`src/rtl/multicycle_ctrl.sv`:
```
// ---------------------------------------------------------------------------
// multicycle_ctrl
//
// Main control FSM of the multicycle MIPS datapath. Every clock it steps one
// phase of the current instruction (fetch, decode, execute, memory,
// write-back) and raises the datapath enables and selects for that phase.
// Opcode and Funct come from the externally held instruction register and
// must stay stable from the FETCH edge to the end of the instruction.
//
// Ports:
//   CLK       in  1  system clock, rising edge
//   RST_N     in  1  asynchronous active-low reset (forces State=FETCH)
//   Opcode    in  6  IR[31:26]
//   Funct     in  6  IR[5:0]
//   Zero      in  1  ALU zero flag (used by beq/bne)
//   PCWrite   out 1  PC load enable
//   IorD      out 1  memory address select: 0 PC, 1 ALUOut
//   MemRead   out 1  memory read strobe
//   MemWrite  out 1  memory write strobe
//   IRWrite   out 1  IR load enable
//   RegDst    out 2  write register: 0 rt, 1 rd, 2 r31
//   MemtoReg  out 2  write data: 0 ALUOut, 1 MDR, 2 PC
//   RegWrite  out 1  register file write enable
//   ALUSrcA   out 2  SrcA: 0 PC, 1 A, 2 zero-extended shamt
//   ALUSrcB   out 2  SrcB: 0 B, 1 const 4, 2 immext, 3 signext(imm)<<2
//   ZeroExt   out 1  immext is zero-extended when 1
//   ALUOp     out 6  ALU operation (ALUOP_* codes)
//   PCSource  out 2  next PC: 0 ALU result, 1 ALUOut, 2 jump target, 3 A
//   Illegal   out 1  one-cycle pulse in DECODE on an undecodable instruction
//   State     out 4  current state, for debug
//
// Optional feature macro: CTRL_JAL_JR_EN
//   Defined: jal and jr are decoded and executed through the JUMP state
//   (jal also writes PC+4 to r31, jr loads the PC from register A).
//   Undefined: jal and jr are treated as illegal instructions.
// ---------------------------------------------------------------------------

// ALU operation codes. Normally supplied by aluop_def.v; these defaults keep
// the file self-contained and give way to any earlier definition.
`ifndef ALUOP_ADD
`define ALUOP_ADD  6'd0
`endif
`ifndef ALUOP_ADDU
`define ALUOP_ADDU 6'd1
`endif
`ifndef ALUOP_SUB
`define ALUOP_SUB  6'd2
`endif
`ifndef ALUOP_SUBU
`define ALUOP_SUBU 6'd3
`endif
`ifndef ALUOP_AND
`define ALUOP_AND  6'd4
`endif
`ifndef ALUOP_OR
`define ALUOP_OR   6'd5
`endif
`ifndef ALUOP_XOR
`define ALUOP_XOR  6'd6
`endif
`ifndef ALUOP_NOR
`define ALUOP_NOR  6'd7
`endif
`ifndef ALUOP_SLT
`define ALUOP_SLT  6'd8
`endif
`ifndef ALUOP_SLTU
`define ALUOP_SLTU 6'd9
`endif
`ifndef ALUOP_SLL
`define ALUOP_SLL  6'd10
`endif
`ifndef ALUOP_SRL
`define ALUOP_SRL  6'd11
`endif
`ifndef ALUOP_SRA
`define ALUOP_SRA  6'd12
`endif
`ifndef ALUOP_SLLV
`define ALUOP_SLLV 6'd13
`endif
`ifndef ALUOP_SRLV
`define ALUOP_SRLV 6'd14
`endif
`ifndef ALUOP_SRAV
`define ALUOP_SRAV 6'd15
`endif
`ifndef ALUOP_LUI
`define ALUOP_LUI  6'd16
`endif

module multicycle_ctrl (
  input  logic       CLK,
  input  logic       RST_N,
  input  logic [5:0] Opcode,
  input  logic [5:0] Funct,
  input  logic       Zero,
  output logic       PCWrite,
  output logic       IorD,
  output logic       MemRead,
  output logic       MemWrite,
  output logic       IRWrite,
  output logic [1:0] RegDst,
  output logic [1:0] MemtoReg,
  output logic       RegWrite,
  output logic [1:0] ALUSrcA,
  output logic [1:0] ALUSrcB,
  output logic       ZeroExt,
  output logic [5:0] ALUOp,
  output logic [1:0] PCSource,
  output logic       Illegal,
  output logic [3:0] State
);

  typedef enum logic [3:0] {
    S_FETCH  = 4'd0,
    S_DECODE = 4'd1,
    S_MEMADR = 4'd2,
    S_MEMRD  = 4'd3,
    S_MEMWB  = 4'd4,
    S_MEMWR  = 4'd5,
    S_RTEXE  = 4'd6,
    S_RTWB   = 4'd7,
    S_IEXE   = 4'd8,
    S_IWB    = 4'd9,
    S_BRANCH = 4'd10,
    S_JUMP   = 4'd11
  } state_t;

  localparam logic [5:0] OP_RTYPE = 6'b000000;
  localparam logic [5:0] OP_J     = 6'b000010;
  localparam logic [5:0] OP_JAL   = 6'b000011;
  localparam logic [5:0] OP_BEQ   = 6'b000100;
  localparam logic [5:0] OP_BNE   = 6'b000101;
  localparam logic [5:0] OP_LW    = 6'b100011;
  localparam logic [5:0] OP_SW    = 6'b101011;
  localparam logic [5:0] FN_JR    = 6'b001000;

  state_t state;
  state_t next_state;

  logic       is_mem;
  logic       is_rtype;
  logic       rt_known;
  logic       rt_shamt;
  logic [5:0] rt_alu_op;
  logic       is_itype;
  logic       i_zero_ext;
  logic [5:0] i_alu_op;
  logic       is_branch;
  logic       is_jal;
  logic       is_jr;
  logic       is_jump;
  logic       decodable;

  assign State = state;

  // Instruction decode shared by next-state and output logic. R-type funct
  // and I-type opcode are translated to ALU codes here so the FSM only has
  // to pick which translation applies in the current state.
  always_comb begin
    rt_known   = 1'b1;
    rt_shamt   = 1'b0;
    rt_alu_op  = `ALUOP_ADDU;
    case (Funct)
      6'b100000: rt_alu_op = `ALUOP_ADD;
      6'b100001: rt_alu_op = `ALUOP_ADDU;
      6'b100010: rt_alu_op = `ALUOP_SUB;
      6'b100011: rt_alu_op = `ALUOP_SUBU;
      6'b100100: rt_alu_op = `ALUOP_AND;
      6'b100101: rt_alu_op = `ALUOP_OR;
      6'b100110: rt_alu_op = `ALUOP_XOR;
      6'b100111: rt_alu_op = `ALUOP_NOR;
      6'b101010: rt_alu_op = `ALUOP_SLT;
      6'b101011: rt_alu_op = `ALUOP_SLTU;
      6'b000100: rt_alu_op = `ALUOP_SLLV;
      6'b000110: rt_alu_op = `ALUOP_SRLV;
      6'b000111: rt_alu_op = `ALUOP_SRAV;
      6'b000000: begin rt_alu_op = `ALUOP_SLL; rt_shamt = 1'b1; end
      6'b000010: begin rt_alu_op = `ALUOP_SRL; rt_shamt = 1'b1; end
      6'b000011: begin rt_alu_op = `ALUOP_SRA; rt_shamt = 1'b1; end
      default:   rt_known = 1'b0;
    endcase

    is_itype   = 1'b1;
    i_zero_ext = 1'b0;
    i_alu_op   = `ALUOP_ADDU;
    case (Opcode)
      6'b001000: i_alu_op = `ALUOP_ADD;
      6'b001001: i_alu_op = `ALUOP_ADDU;
      6'b001010: i_alu_op = `ALUOP_SLT;
      6'b001011: i_alu_op = `ALUOP_SLTU;
      6'b001100: begin i_alu_op = `ALUOP_AND; i_zero_ext = 1'b1; end
      6'b001101: begin i_alu_op = `ALUOP_OR;  i_zero_ext = 1'b1; end
      6'b001110: begin i_alu_op = `ALUOP_XOR; i_zero_ext = 1'b1; end
      6'b001111: i_alu_op = `ALUOP_LUI;
      default:   is_itype = 1'b0;
    endcase
  end

  assign is_mem    = (Opcode == OP_LW) || (Opcode == OP_SW);
  assign is_rtype  = (Opcode == OP_RTYPE);
  assign is_branch = (Opcode == OP_BEQ) || (Opcode == OP_BNE);

`ifdef CTRL_JAL_JR_EN
  assign is_jal = (Opcode == OP_JAL);
  assign is_jr  = is_rtype && (Funct == FN_JR);
`else
  assign is_jal = 1'b0;
  assign is_jr  = 1'b0;
`endif

  assign is_jump   = (Opcode == OP_J) || is_jal || is_jr;
  assign decodable = is_mem || (is_rtype && rt_known) || is_itype ||
                     is_branch || is_jump;

  // State register; reset drops straight back to FETCH with no hold-off, so
  // any write enable of an interrupted instruction falls immediately.
  always_ff @(posedge CLK or negedge RST_N) begin
    if (!RST_N) begin
      state <= S_FETCH;
    end else begin
      state <= next_state;
    end
  end

  // Next-state logic. Only DECODE and MEMADR branch on the instruction;
  // every terminal phase returns to FETCH.
  always_comb begin
    next_state = S_FETCH;
    case (state)
      S_FETCH:  next_state = S_DECODE;
      S_DECODE: begin
        if (is_mem)                     next_state = S_MEMADR;
        else if (is_rtype && rt_known)  next_state = S_RTEXE;
        else if (is_itype)              next_state = S_IEXE;
        else if (is_branch)             next_state = S_BRANCH;
        else if (is_jump)               next_state = S_JUMP;
        else                            next_state = S_FETCH;
      end
      S_MEMADR: next_state = (Opcode == OP_SW) ? S_MEMWR : S_MEMRD;
      S_MEMRD:  next_state = S_MEMWB;
      S_RTEXE:  next_state = S_RTWB;
      S_IEXE:   next_state = S_IWB;
      default:  next_state = S_FETCH;
    endcase
  end

  // Output decode. Mostly Moore; the input-dependent exceptions are the
  // ALU controls in the execute states, the branch PC write, the jump
  // variants and the illegal pulse in DECODE.
  always_comb begin
    PCWrite  = 1'b0;
    IorD     = 1'b0;
    MemRead  = 1'b0;
    MemWrite = 1'b0;
    IRWrite  = 1'b0;
    RegDst   = 2'd0;
    MemtoReg = 2'd0;
    RegWrite = 1'b0;
    ALUSrcA  = 2'd0;
    ALUSrcB  = 2'd0;
    ZeroExt  = 1'b0;
    ALUOp    = `ALUOP_ADDU;
    PCSource = 2'd0;
    Illegal  = 1'b0;
    case (state)
      S_FETCH: begin
        MemRead = 1'b1;
        IRWrite = 1'b1;
        ALUSrcB = 2'd1;
        PCWrite = 1'b1;
      end
      S_DECODE: begin
        ALUSrcB = 2'd3;
        Illegal = ~decodable;
      end
      S_MEMADR: begin
        ALUSrcA = 2'd1;
        ALUSrcB = 2'd2;
      end
      S_MEMRD: begin
        MemRead = 1'b1;
        IorD    = 1'b1;
      end
      S_MEMWB: begin
        RegWrite = 1'b1;
        MemtoReg = 2'd1;
      end
      S_MEMWR: begin
        MemWrite = 1'b1;
        IorD     = 1'b1;
      end
      S_RTEXE: begin
        ALUSrcA = rt_shamt ? 2'd2 : 2'd1;
        ALUOp   = rt_alu_op;
      end
      S_RTWB: begin
        RegWrite = 1'b1;
        RegDst   = 2'd1;
      end
      S_IEXE: begin
        ALUSrcA = 2'd1;
        ALUSrcB = 2'd2;
        ALUOp   = i_alu_op;
        ZeroExt = i_zero_ext;
      end
      S_IWB: begin
        RegWrite = 1'b1;
      end
      S_BRANCH: begin
        ALUSrcA  = 2'd1;
        ALUOp    = `ALUOP_SUBU;
        PCSource = 2'd1;
        PCWrite  = (Opcode == OP_BNE) ? ~Zero : Zero;
      end
      S_JUMP: begin
        PCWrite  = 1'b1;
        PCSource = is_jr ? 2'd3 : 2'd2;
        if (is_jal) begin
          RegWrite = 1'b1;
          RegDst   = 2'd2;
          MemtoReg = 2'd2;
        end
      end
      default: begin
      end
    endcase
  end

endmodule

```
`config.mk`:
```
export PLATFORM = asap7
export DESIGN_NAME = multicycle_ctrl
export DESIGN_NICKNAME = d
export VERILOG_FILES = /design/src/rtl/multicycle_ctrl.sv
export SDC_FILE = /design/constraint.sdc
export NUM_CORES = 1
export LEC_CHECK = 0
export BUFFER_PORTS_ARGS = -buffer_cell BUFx2_ASAP7_75t_R
export CAP_MARGIN = 20
export CORE_ASPECT_RATIO = 1.2
export CORE_MARGIN = 1.5
export CORE_UTILIZATION = 49
export CORNER = BC
export CTS_CLUSTER_SIZE = 8
export DETAILED_ROUTE_END_ITERATION = 16
export GPL_ROUTABILITY_DRIVEN = 1
export GPL_TIMING_DRIVEN = 0
export PLACE_DENSITY = 0.81
export SLEW_MARGIN = 5
export SYNTH_ARGS = -nofsm -noshare
export SYNTH_HDL_FRONTEND = slang
export SYNTH_SLANG_ARGS = --single-unit
```
`constraint.sdc`:
```
# times in ps, capacitances in fF
create_clock -name CLK -period 200 [get_ports CLK]
set_clock_uncertainty 15 [all_clocks]
set_input_delay 10 -clock CLK [delete_from_list [all_inputs] [get_ports CLK]]
set_output_delay 10 -clock CLK [all_outputs]
set_load 0.5 [all_outputs]
```
## Yosys cells after proc, flatten, opt, wreduce, memory -nomap -nowiden

Index checks and enable logic that the tools add are counted.

- Input bits: 15
- Flip-flop bits (word level): 4
- Logic and storage cells: 91
- Output and inout bits: 28

- Bitwise operators: 2
- Equal/unequal tests: 39
- Mux-type cells: 29
- Reduce and logical (&&, ||, !) cells: 20

Operators by type and width:

| operator | count |
|---|---|
| $eq A6 B6 Y1 const B | 12 |
| $pmux W4 S15 | 1 |
| $eq A6 B4 Y1 const B | 8 |
| $pmux W5 S7 | 1 |
| $eq A6 B3 Y1 const B | 5 |
| $pmux W4 S6 | 1 |
| $mux W4 | 5 |
| $eq A6 B2 Y1 const B | 3 |
| $pmux W6 S3 | 1 |
| $eq A4 B3 Y1 const B | 4 |
| $eq A4 B4 Y1 const B | 4 |
| $reduce_or A16 Y1 | 1 |
| $mux W1 | 14 |
| $logic_not A6 Y1 | 2 |
| $reduce_or A3 Y1 | 4 |
| $eq A4 B2 Y1 const B | 2 |
| $pmux W2 S2 | 2 |
| $reduce_or A2 Y1 | 4 |
| $reduce_or A8 Y1 | 1 |
| $logic_or A1 B1 Y1 | 6 |
| $pmux W2 S3 | 1 |
| $eq A4 B1 Y1 const B | 1 |
| $logic_not A4 Y1 | 1 |
| $mux W3 | 1 |
| other kinds (4) | 5 |

## Logic depth before layout (Yosys ltp)

Gate-level depths: netlist of run 1.

- Depth after elaboration: 10
- Gate-level depth with buffers: 6

## Worst setup path after synthesis of run 1

Ideal clock, no wire load.

- Path kind: reg2out
- Start: register state[1], in the netlist State[1]
- End: output port ALUOp[1]
- Path buffers: 1
- Required time: 175.0 ps
- Arrival time: 148.8 ps
- Stages on the path, launching flop included: 7
- Path slack: 26.2 ps
- Path through: DFFASRHQNx1 > BUFx6f > AND2x4 > AND5x2 > AND2x4 > AND3x1 > OR3x2

- Cells in the longest elaborated chain, start to end: 2
- Elaborated cells on any way between the ends: 4
- Those cells by class: 3 x eq/ne; 1 x mux

Ends and longest elaborated chain:

| item | line | RTL |
|---|---|---|
| from (decl) | 139 | `state_t state;` |
| from (signal assigned) | 223 | `state <= next_state;` |
| $eq A4 B4 Y1 or $eq A4 B3 Y1 (tied branches) | 267 | `case (state)` |
| $pmux W6 S3 * | 267 |  |
| to (decl) | 109 | `output logic [5:0] ALUOp,` |

Mark *: on every way between the ends. The rest lies on a longest branch, timed or not.

## Worst setup path in the final report of run 1

- Start: register state[0], in the netlist State[0]
- End: output port ALUOp[1]

The elaborated chain is that of the path after synthesis.

==> impl_metrics.json, run 1 <==
{
  "yosysUniqueCellTypes": 34,
  "outcome": "complete, but fails checks",
  "setup_tns_ps": -25.56,
  "multi_input_area_um2": 9.492,
  "total_wirelength_um": 354,
  "first_iter_violations": 8,
  "power_frac_comb_pct": 82.1,
  "synth_largest_area_cell": "AND3x1_ASAP7_75t_R",
  "yosys_most_used_dff": "DFFASRHQNx1_ASAP7_75t_R",
  "async_flop_share_pct": 100.0,
  "tritoncts": "built",
  "largest_register_ffs": 4,
  "vias": 1282,
  "floorplan.die.width_um": 7.676,
  "timing.setup.critical_path_class": "flop to output port",
  "final.period_utilization_pct": 103.4,
  "tritoncts_num_sinks": 4,
  "yosys-top-cells-count": "AND3x1_ASAP7_75t_R, INVx1_ASAP7_75t_R, AO21x1_ASAP7_75t_R",
  "worst_setup_sp_type": "flop",
  "area.sequential_um2": 1.516,
  "pwr-share-seq_pct": 10.6,
  "library_cell_with_the_highest_instance_count_after_synthesis": "AND3x1_ASAP7_75t_R",
  "antenna_left": 0,
  "worst_skew_pair.late_latency_ps": 25,
  "endpoint_kind": "output port",
  "pwr_density_cell_mw_per_mm2": 23390,
  "fin_worst_hold_slack_ps": 7.143,
  "synth.top_cell.area_share_pct": 12.93,
  "tightestPinTransition_ps": 33.28,
  "overflow": 0,
  "area_growth_syn_to_layout_pct": 43.76,
  "switching_share_pct": 39.93,
  "power.internal_mw": 0.2598,
  "timing.final.hold_violations": 0,
  "drv_slew": 0,
  "grt_pass1_wl_um": 579,
  "fin_util_pct": 73.72,
  "syn-mean-instance-area_um2": 0.1054,
  "remaining_drc_errors": 0,
  "first_pass_drt_iterations": 3,
  "p_clk_share_pct": 7.4,
  "gp_congestion": 0.4899,
  "leakage_nw": 12.87,
  "synth.area.top_cells": "AND3x1_ASAP7_75t_R, DFFASRHQNx1_ASAP7_75t_R, AO21x1_ASAP7_75t_R",
  "detailed_route_vias_per_instance": 5.827,
  "post_layout_nonfiller_instances": 220,
  "pin_count_of_the_biggest_net_entering_global_routing": 11,
  "number_of_global_route_vias_before_repair": 1271,
  "chip_height_um": 8.611,
  "yosysWarnings": 1,
  "net-switching-power_mw": 0.1727,
  "overall_die_area_um2": 66.10,
  "design.final.nets": 197,
  "yosysSeqAreaShare_pct": 11.79,
  "syn_inst": 122,
  "drive_gt1_share_pct": 51.67,
  "start_util_pct": 51.28,
  "tritoncts.num_buffers": 3,
  "n_antenna_cell": 0,
  "post_drt_wl_per_cell_um": 1.609,
  "fmax_ghz": 4.834,
  "postSynthRegisterBits": 4,
  "hold_path_class": "input pin to flop",
  "cts_max_path_bufs": 2,
  "period_needed_ps": 206.9,
  "timing.slew.headroom_pct": 89.60,
  "ir_drop_mv": 12.68,
  "final.fill_count": 145,
  "maxCapViolations": 0,
  "violations_in_the_final_reports": "setup timing",
  "clock_tree_root_buffer_cell": "BUFx2_ASAP7_75t_R",
  "clock_transition_at_the_registers_of_the_reported_paths_ps": 7,
  "cts-htree-levels": 1,
  "setup_violations": 6,
  "ios": 43,
  "port_buffers": 37,
  "crit_fanout": 5,
  "grt_util_overall_pct": 6.577,
  "min_setup_slack_post_route_ps": -6.865,
  "core_region_area_um2": 25.08,
  "dpl.cell_count": 204,
  "cp_data_required_time_ps": 175,
  "synth_area_um2": 12.86,
  "placement_rows": 20,
  "rsz0062_at_grt": "yes",
  "post_dp_cell_area_um2": 16.94,
  "dp_hpwl_um": 285.2,
  "postLayoutCellArea_um2": 18.49,
  "worst_ep_arrival_time_ps": 182
}
[worst max-delay path, stage by stage (launching register included)]
cell and delay [ps]:
DFFASRHQNx1_ASAP7_75t_R 41, BUFx6f_ASAP7_75t_R 17, INVx4_ASAP7_75t_R 7, OR4x2_ASAP7_75t_R 17, NOR2x1_ASAP7_75t_R 10, OA211x2_ASAP7_75t_R 28
OR3x2_ASAP7_75t_R 23, BUFx3_ASAP7_75t_R 12
[per-stage QoR]
stage / power (mW) / setup WS (ps)
floorplan: 0.2681 / 26.15
global placement: 0.3548 / 8.943
detailed placement: 0.3571 / 7.903
CTS: 0.4327 / -12.07
global route: 0.4481 / -12.30
finish: 0.4325 / -6.865
[cell type report]
cell class	instances	share of cell area (%)
tie cells	7	1.656
clock buffers	3	1.183
multi-input cells	90	51.34
flip-flops and latches	4	8.202
well taps	40	6.309
inverters	16	4.574
plain buffers	9	4.890
repair buffers	51	21.85
[power by group through the flow]
| stage | Sequential (mW) | Combinational (mW) | Clock (mW) |
|---|---|---|---|
| 2_1_floorplan | 0.0461 | 0.222 | 0 |
| 3_3_place_gp | 0.0463 | 0.308 | 0 |
| 3_5_place_dp | 0.0467 | 0.310 | 0 |
| 4_1_cts | 0.0451 | 0.356 | 0.0313 |
| 5_1_grt | 0.0466 | 0.369 | 0.0325 |
| 6_report | 0.0458 | 0.355 | 0.0318 |
[layer usage]
layer / track usage (%) / up-vias / routed length, um
M1: - / 535 / -
M2: 11.87 / 638 / 122
M3: 15.11 / 88 / 184
M4: 1.769 / 21 / 29
M5: 2.709 / 0 / 17
M6: 0 / 0 / 0
M7: 0 / - / 0
[what timing repair did]
action,4_1_cts,5_1_grt
setup buffers,10,0
setup endpoints to repair,6,10
hold buffers,4,0
resized for setup,8,3
pin swaps,6,7
hold endpoints to repair,4,0
cloned,0,0
[kinds of logic (layout without fill, tap and decap cells)]
logic type	after synthesis	after routing	synth area share [%]
simple gates	60	60	48.07
compound gates	26	26	20.63
flops	4	4	11.79
buf+inv	26	79	13.72
xor+xnor	4	4	5.102
other cells	2	7	0.6803
[layout by cell type (no fill, tap or decap), drive strengths merged]
| cell type | n |
|---|---|
| BUF | 63 |
| AND3 | 20 |
| INV | 16 |
| AO21 | 12 |
| AND2 | 12 |
| NOR2 | 7 |
| AO32 | 6 |
| OR3 | 6 |
| DFFASRHQN | 4 |
| TIEHI | 4 |
| NAND2 | 4 |
| OA21 | 4 |
| AND4 | 3 |
| TIELO | 3 |
| AND5 | 3 |
| XOR2 | 3 |
| OA211 | 2 |
| OR4 | 1 |
| OAI21 | 1 |
| NAND3 | 1 |
| OR2 | 1 |
| XNOR2 | 1 |
| OR5 | 1 |
| NOR3 | 1 |
| AO221 | 1 |
[final timing paths]
path / slack, ps / end / cells after the start / start
worst max-delay path: -7 / ALUOp[1] / 7 / State[0]
worst min-delay path: 7 / State[2] / 3 / Opcode[3]
worst max register to register: 13 / State[2] / 6 / State[1]
worst min register to register: 51 / State[0] / 2 / State[1]
max in group asynchronous: 147 / State[3] / 5 / RST_N
min in group asynchronous: 11 / State[1] / 5 / RST_N
Power figures use the tool's default switching activity.
==> run 2: changes to the inputs <==
Settings changed: CORE_MARGIN 1.5 to not set.
==> run 2 against run 1 <==
The run still ends with setup timing unresolved; critical endpoint unchanged; highest routed layer unchanged; cell count is 3.2% higher; die area is 23% lower; critical path type unchanged; non-clock buffer count is 7 higher; design area is 3.5% higher; sequential share of layout area is 0.28 points lower; clock power is 6% higher; setup slack worse by 0.74 ps; via count is 8.5% higher.
==> impl_metrics.json, run 2 (synthesis results as in run 1) <==
{
  "fin_worst_hold_slack_ps": 5.085,
  "cp.buffers_inverters": 3,
  "cts_max_path_bufs": 2,
  "setup_tns_ps": -24.22,
  "first_iter_violations": 39,
  "total_wirelength_um": 372,
  "post_drt_wl_per_cell_um": 1.639,
  "timing.final.hold_violations": 0,
  "start_util_pct": 51.28,
  "chip_height_um": 7.611,
  "crit_path_cell_trace": "BUFx6f, INVx4, OR4x2, NOR2x1, OA211x2, OR3x2, BUFx3",
  "finalPower_mw": 0.4802,
  "layout_commonest_cell": "BUFx2_ASAP7_75t_R",
  "cp_data_required_time_ps": 175,
  "largest_register_ffs": 4,
  "detailed_route_vias_per_instance": 6.128,
  "antenna_left": 0,
  "maxCapViolations": 0,
  "outcome": "complete, but fails checks",
  "vias": 1391,
  "remaining_drc_errors": 0,
  "commonest_non_fill_non_tap_cells_in_the_layout": "BUFx2_ASAP7_75t_R, BUFx3_ASAP7_75t_R, AND3x1_ASAP7_75t_R, INVx1_ASAP7_75t_R, AO21x1_ASAP7_75t_R",
  "clock_tree_root_buffer_cell": "BUFx2_ASAP7_75t_R",
  "pwr_density_cell_mw_per_mm2": 25080,
  "core_region_area_um2": 25.08,
  "switching_share_pct": 39.10,
  "dp_hpwl_um": 267.6,
  "first_pass_drt_iterations": 3,
  "n_antenna_cell": 0,
  "min_setup_slack_post_route_ps": -7.609,
  "cpPeakStageDelay_ps": 41,
  "power_frac_comb_pct": 83.6,
  "hold_path_class": "input pin to flop",
  "endpoint_kind": "output port",
  "gp_congestion": 0.4815,
  "drv_slew": 0,
  "cp_slowest_cell": "DFFASRHQNx1_ASAP7_75t_R",
  "fmax_ghz": 4.817,
  "violations_in_the_final_reports": "setup timing",
  "grt_pass1_wl_um": 595,
  "wl_m4_um": 51,
  "tritoncts.num_buffers": 3,
  "worst_setup_sp_type": "flop",
  "p_clk_share_pct": 7.0,
  "tritoncts_num_sinks": 4,
  "m2_length_um": 97,
  "timing.slew.headroom_pct": 89.93,
  "overall_die_area_um2": 50.81,
  "regToRegSetupSlack_ps": 14,
  "ir_drop_mv": 12.11,
  "placement_rows": 20,
  "clock_transition_at_the_registers_of_the_reported_paths_ps": 9,
  "drive_gt1_share_pct": 53.48,
  "area_growth_syn_to_layout_pct": 48.86,
  "pin_count_of_the_biggest_net_entering_global_routing": 11,
  "timing.setup.critical_path_class": "flop to output port",
  "period_needed_ps": 207.6,
  "ios": 43,
  "critical-path-top-delay-family": "simple AND/OR/NAND/NOR gates",
  "crit_fanout": 4,
  "tightestPinTransition_ps": 32.24,
  "worst_skew_pair.late_latency_ps": 26,
  "rsz0062_at_grt": "yes",
  "m3_wirelength_from_detailed_routing_um": 207,
  "net-switching-power_mw": 0.1878,
  "cts-htree-levels": 1,
  "grt_util_overall_pct": 9.038,
  "power.internal_mw": 0.2924,
  "worst_ep_arrival_time_ps": 183,
  "tritoncts": "built",
  "port_buffers": 37,
  "leakage_nw": 13.52,
  "setup_violations": 4,
  "final.period_utilization_pct": 103.8,
  "floorplan.die.width_um": 6.676,
  "overflow": 0,
  "design.final.nets": 204,
  "number_of_global_route_vias_before_repair": 1348,
  "pwr-share-seq_pct": 9.4
}
==> run 2: cell types whose count changed in the layout (fill, tap and decap cells not counted) <==
cell	previous run	this run
INVx5_ASAP7_75t_R	1	0
INVx4_ASAP7_75t_R	2	3
BUFx6f_ASAP7_75t_R	5	6
BUFx3_ASAP7_75t_R	14	20
==> run 2: worst paths after layout <==
path,startpoint,depth (start not counted),to
max,State[0],7,ALUOp[1]
min,Opcode[3],3,State[2]
max reg2reg,State[2],6,State[1]
min reg2reg,State[2],3,State[0]
max in group asynchronous,RST_N,5,State[1]
min in group asynchronous,RST_N,5,State[3]
==> run 2: routing by layer <==
layer | vias to the layer above | part of all wire [%] | GRT usage, %
M1 | 550 | - | -
M2 | 706 | 26 | 14.57
M3 | 115 | 56 | 22.24
M4 | 20 | 14 | 3.229
M5 | 0 | 4.3 | 3.151
M6 | 0 | 0 | 0
M7 | - | 0 | 0
==> run 2: through the flow <==
step / utilization (%) / std cells / area [um^2] / setup slack, ps
6_report: 76.34 / 227 / 19.14 / -7.609
3_5_place_dp: 67.56 / 204 / 16.94 / 6.456
5_1_grt: 76.34 / 227 / 19.14 / -11.34
2_1_floorplan: - / 127 / 13.08 / 26.15
4_1_cts: 75.06 / 225 / 18.82 / -5.580
3_3_place_gp: 67.56 / 204 / 16.94 / 9.163
==> run 2: final cells by class <==
cell class / instances / area [um^2]
tie: 7 / 0.3062
inverter: 16 / 0.8311
tap: 40 / 1.166
sequential: 4 / 1.516
multi-input combinational: 90 / 9.492
buffer: 10 / 0.9914
fill: 133 / 5.934
clock buffer: 3 / 0.2187
timing repair buffer: 57 / 4.622
==> run 2: tightest hold or removal path, cell delays in order <==
cell and delay (ps):
BUFx2_ASAP7_75t_R 16, AO21x1_ASAP7_75t_R 17, AO21x1_ASAP7_75t_R 14
==> run 2: timing repair <==
item / 4_1_cts / 5_1_grt
setup buffers: 14 / 2
gates resized for setup: 5 / 7
endpoints found under the setup margin: 6 / 7
pin swaps: 4 / 6
hold endpoints to repair: 4 / 0
hold buffers: 4 / 0
==> run 2: power groups by stage <==
stage | Clock, mW | Combinational [mW] | Sequential (mW)
after global routing | 0.0342 | 0.414 | 0.0457
after detailed placement | 0 | 0.310 | 0.0467
after floorplan | 0 | 0.222 | 0.0461
after global placement | 0 | 0.306 | 0.0463
final | 0.0336 | 0.401 | 0.0453
after CTS | 0.0324 | 0.377 | 0.0451
==> run 3: changes to the inputs <==
Settings changed: BUFFER_PORTS_ARGS -buffer_cell BUFx2_ASAP7_75t_R to not set, CORE_UTILIZATION 49 to 62, DONT_BUFFER_PORTS set to 1, PLACE_DENSITY 0.81 to 0.8.
==> run 3 against run 2 <==
The flow now finishes without violations; setup slack improved by 9.4 ps; register-to-register slack got worse by 11 ps; power fell by 24%; largest power group unchanged; worst hold slack got worse by 2.5 ps; die area fell by 15%; clock power fell by 6.2%; sequential cell count did not move; sequential share of layout area rose by 1.6 points; largest cell class unchanged; non-clock buffer count fell by 39; via count fell by 15%; critical path depth fell by 2; design area fell by 17%.
==> impl_metrics.json, run 3 (synthesis results as in run 1) <==
{
  "clock_tree_root_buffer_cell": "BUFx2_ASAP7_75t_R",
  "setup_violations": 0,
  "floorplan.die.width_um": 6.157,
  "ir_drop_mv": 9.464,
  "hp-start": "Opcode[3]",
  "grt_pass1_wl_um": 458,
  "largest_register_ffs": 4,
  "endpoint_kind": "output port",
  "worst_ep_arrival_time_ps": 173,
  "tritoncts_num_sinks": 4,
  "dpl.cell_count": 163,
  "commonest_non_fill_non_tap_cells_in_the_layout": "AND3x1_ASAP7_75t_R, BUFx2_ASAP7_75t_R, INVx1_ASAP7_75t_R, AO21x1_ASAP7_75t_R",
  "detailed_route_vias_per_instance": 6.416,
  "crit_fanout": 6,
  "final.period_utilization_pct": 99.10,
  "cp_data_required_time_ps": 175,
  "reg_to_reg_critical_path_startpoint": "State[1]",
  "remaining_drc_errors": 0,
  "worst_setup_sp_type": "flop",
  "ios": 43,
  "pwr_density_cell_mw_per_mm2": 23010,
  "tightestPinTransition_ps": 39.44,
  "total_wirelength_um": 299,
  "tritoncts.num_buffers": 3,
  "crit_path_cell_trace": "INVx4, OR4x2, NOR2x1, OA211x2, OR3x2",
  "min_delay_worst_endpoint": "State[3]",
  "pin_count_of_the_biggest_net_entering_global_routing": 11,
  "antenna_left": 0,
  "reg2reg_path_depth": 7,
  "gp_congestion": 0.5481,
  "first_iter_violations": 30,
  "placement.setup.worst_slack_ps": 20.22,
  "regToRegSetupSlack_ps": 4,
  "placement_rows": 18,
  "grt_util_overall_pct": 8.232,
  "worst_skew_pair.late_latency_ps": 25,
  "clock_transition_at_the_registers_of_the_reported_paths_ps": 7,
  "post_dp_cell_area_um2": 14.13,
  "crit-reg2reg-capture": "State[2]",
  "final.fill_count": 117,
  "period_needed_ps": 198.2,
  "rsz0062_at_grt": "yes",
  "cp_slowest_cell": "DFFASRHQNx1_ASAP7_75t_R",
  "wl_m4_um": 44,
  "timing.setup.critical_path_class": "flop to output port",
  "fin_util_pct": 79.46,
  "number_of_global_route_vias_before_repair": 1133,
  "drv_slew": 0,
  "setup_tns_ps": 0,
  "timing.slew.headroom_pct": 87.68,
  "outcome": "finished, final reports clean",
  "n_antenna_cell": 0,
  "cts-htree-levels": 1,
  "drive_gt1_share_pct": 41.61,
  "vias": 1187,
  "timing.final.hold_violations": 0,
  "overall_die_area_um2": 43.03,
  "design.final.nets": 166,
  "postLayoutCellArea_um2": 15.85,
  "cpPeakStageDelay_ps": 53,
  "dp_hpwl_um": 232.5,
  "fmax_ghz": 5.045,
  "tritoncts": "built",
  "first_pass_drt_iterations": 4,
  "overflow": 0,
  "chip_height_um": 6.988,
  "leakage_nw": 10.55,
  "area_growth_syn_to_layout_pct": 23.24,
  "post_drt_wl_per_cell_um": 1.616,
  "m3_wirelength_from_detailed_routing_um": 157,
  "hold_path_class": "input pin to flop",
  "layout_commonest_cell": "AND3x1_ASAP7_75t_R",
  "min_setup_slack_post_route_ps": 1.803,
  "hold_path_depth": 3,
  "post_layout_nonfiller_instances": 185,
  "m2_length_um": 82,
  "maxCapViolations": 0,
  "cts_max_path_bufs": 2,
  "port_buffers": 0,
  "start_util_pct": 64.48,
  "core_region_area_um2": 19.95
}
## run 3: worst max path at each step
| stage | to | startpoint | depth (start not counted) |
|---|---|---|---|
| 2_1_floorplan | ALUOp[1] | State[1] | 6 |
| 3_5_place_dp | ALUOp[1] | State[1] | 6 |
| 6_report | ALUOp[1] | State[3] | 5 |
| 5_1_grt | ALUOp[1] | State[3] | 5 |
| 3_3_place_gp | ALUOp[1] | State[1] | 6 |
| 4_1_cts | ALUOp[0] | State[0] | 6 |
## run 3: layout make-up
type | count | area [um^2] | area share (%)
Timing Repair Buffer | 18 | 1.429 | 9.016
Buffer | 10 | 0.9769 | 6.164
Tie cell | 7 | 0.3062 | 1.932
Timing Repair inverter | 1 | 0.05832 | 0.3680
Multi-Input combinational cell | 90 | 9.492 | 59.89
Inverter | 16 | 0.8019 | 5.060
Clock buffer | 3 | 0.2187 | 1.380
Sequential cell | 4 | 1.516 | 9.568
Tap cell | 36 | 1.050 | 6.624
## run 3: metal layers
metal  global-route usage [%]  share of wire, %  vias up
M1                          -                 -      474
M2                      14.61                27      599
M3                      18.10                53       90
M4                      4.128                15       24
M5                      2.979               5.0        0
M6                          0                 0        0
M7                          0                 0        -
## run 3: repair_timing
item	4_1_cts	5_1_grt
resized for setup	0	1
hold buffers	10	0
setup buffers	2	6
endpoints found under the setup margin	2	2
pin swaps	1	3
cloned	0	1
endpoints found under the hold margin	6	0
## run 3: where the power goes
group,internal [mW],switching [mW]
Combinational,0.156,0.131
Clock,0.0197,0.0118
Sequential,0.0374,0.00912
Total,0.213,0.152
## run 3: critical path, delay by kind of cell, from the launching register on
family / cells / cell delay (ps)
and+or+nand+nor: 3 / 54
AOI/OAI and AO/OA: 1 / 27
DFF: 1 / 53
buffers and inverters: 1 / 13
## run 3: per-stage QoR
step,total power [mW],hold WS [ps]
final,0.3647,2.577
after global routing,0.3776,3.095
after CTS,0.3381,2.227
after detailed placement,0.2906,-21.82
after global placement,0.2885,-21.83
after floorplan,0.2681,-21.90
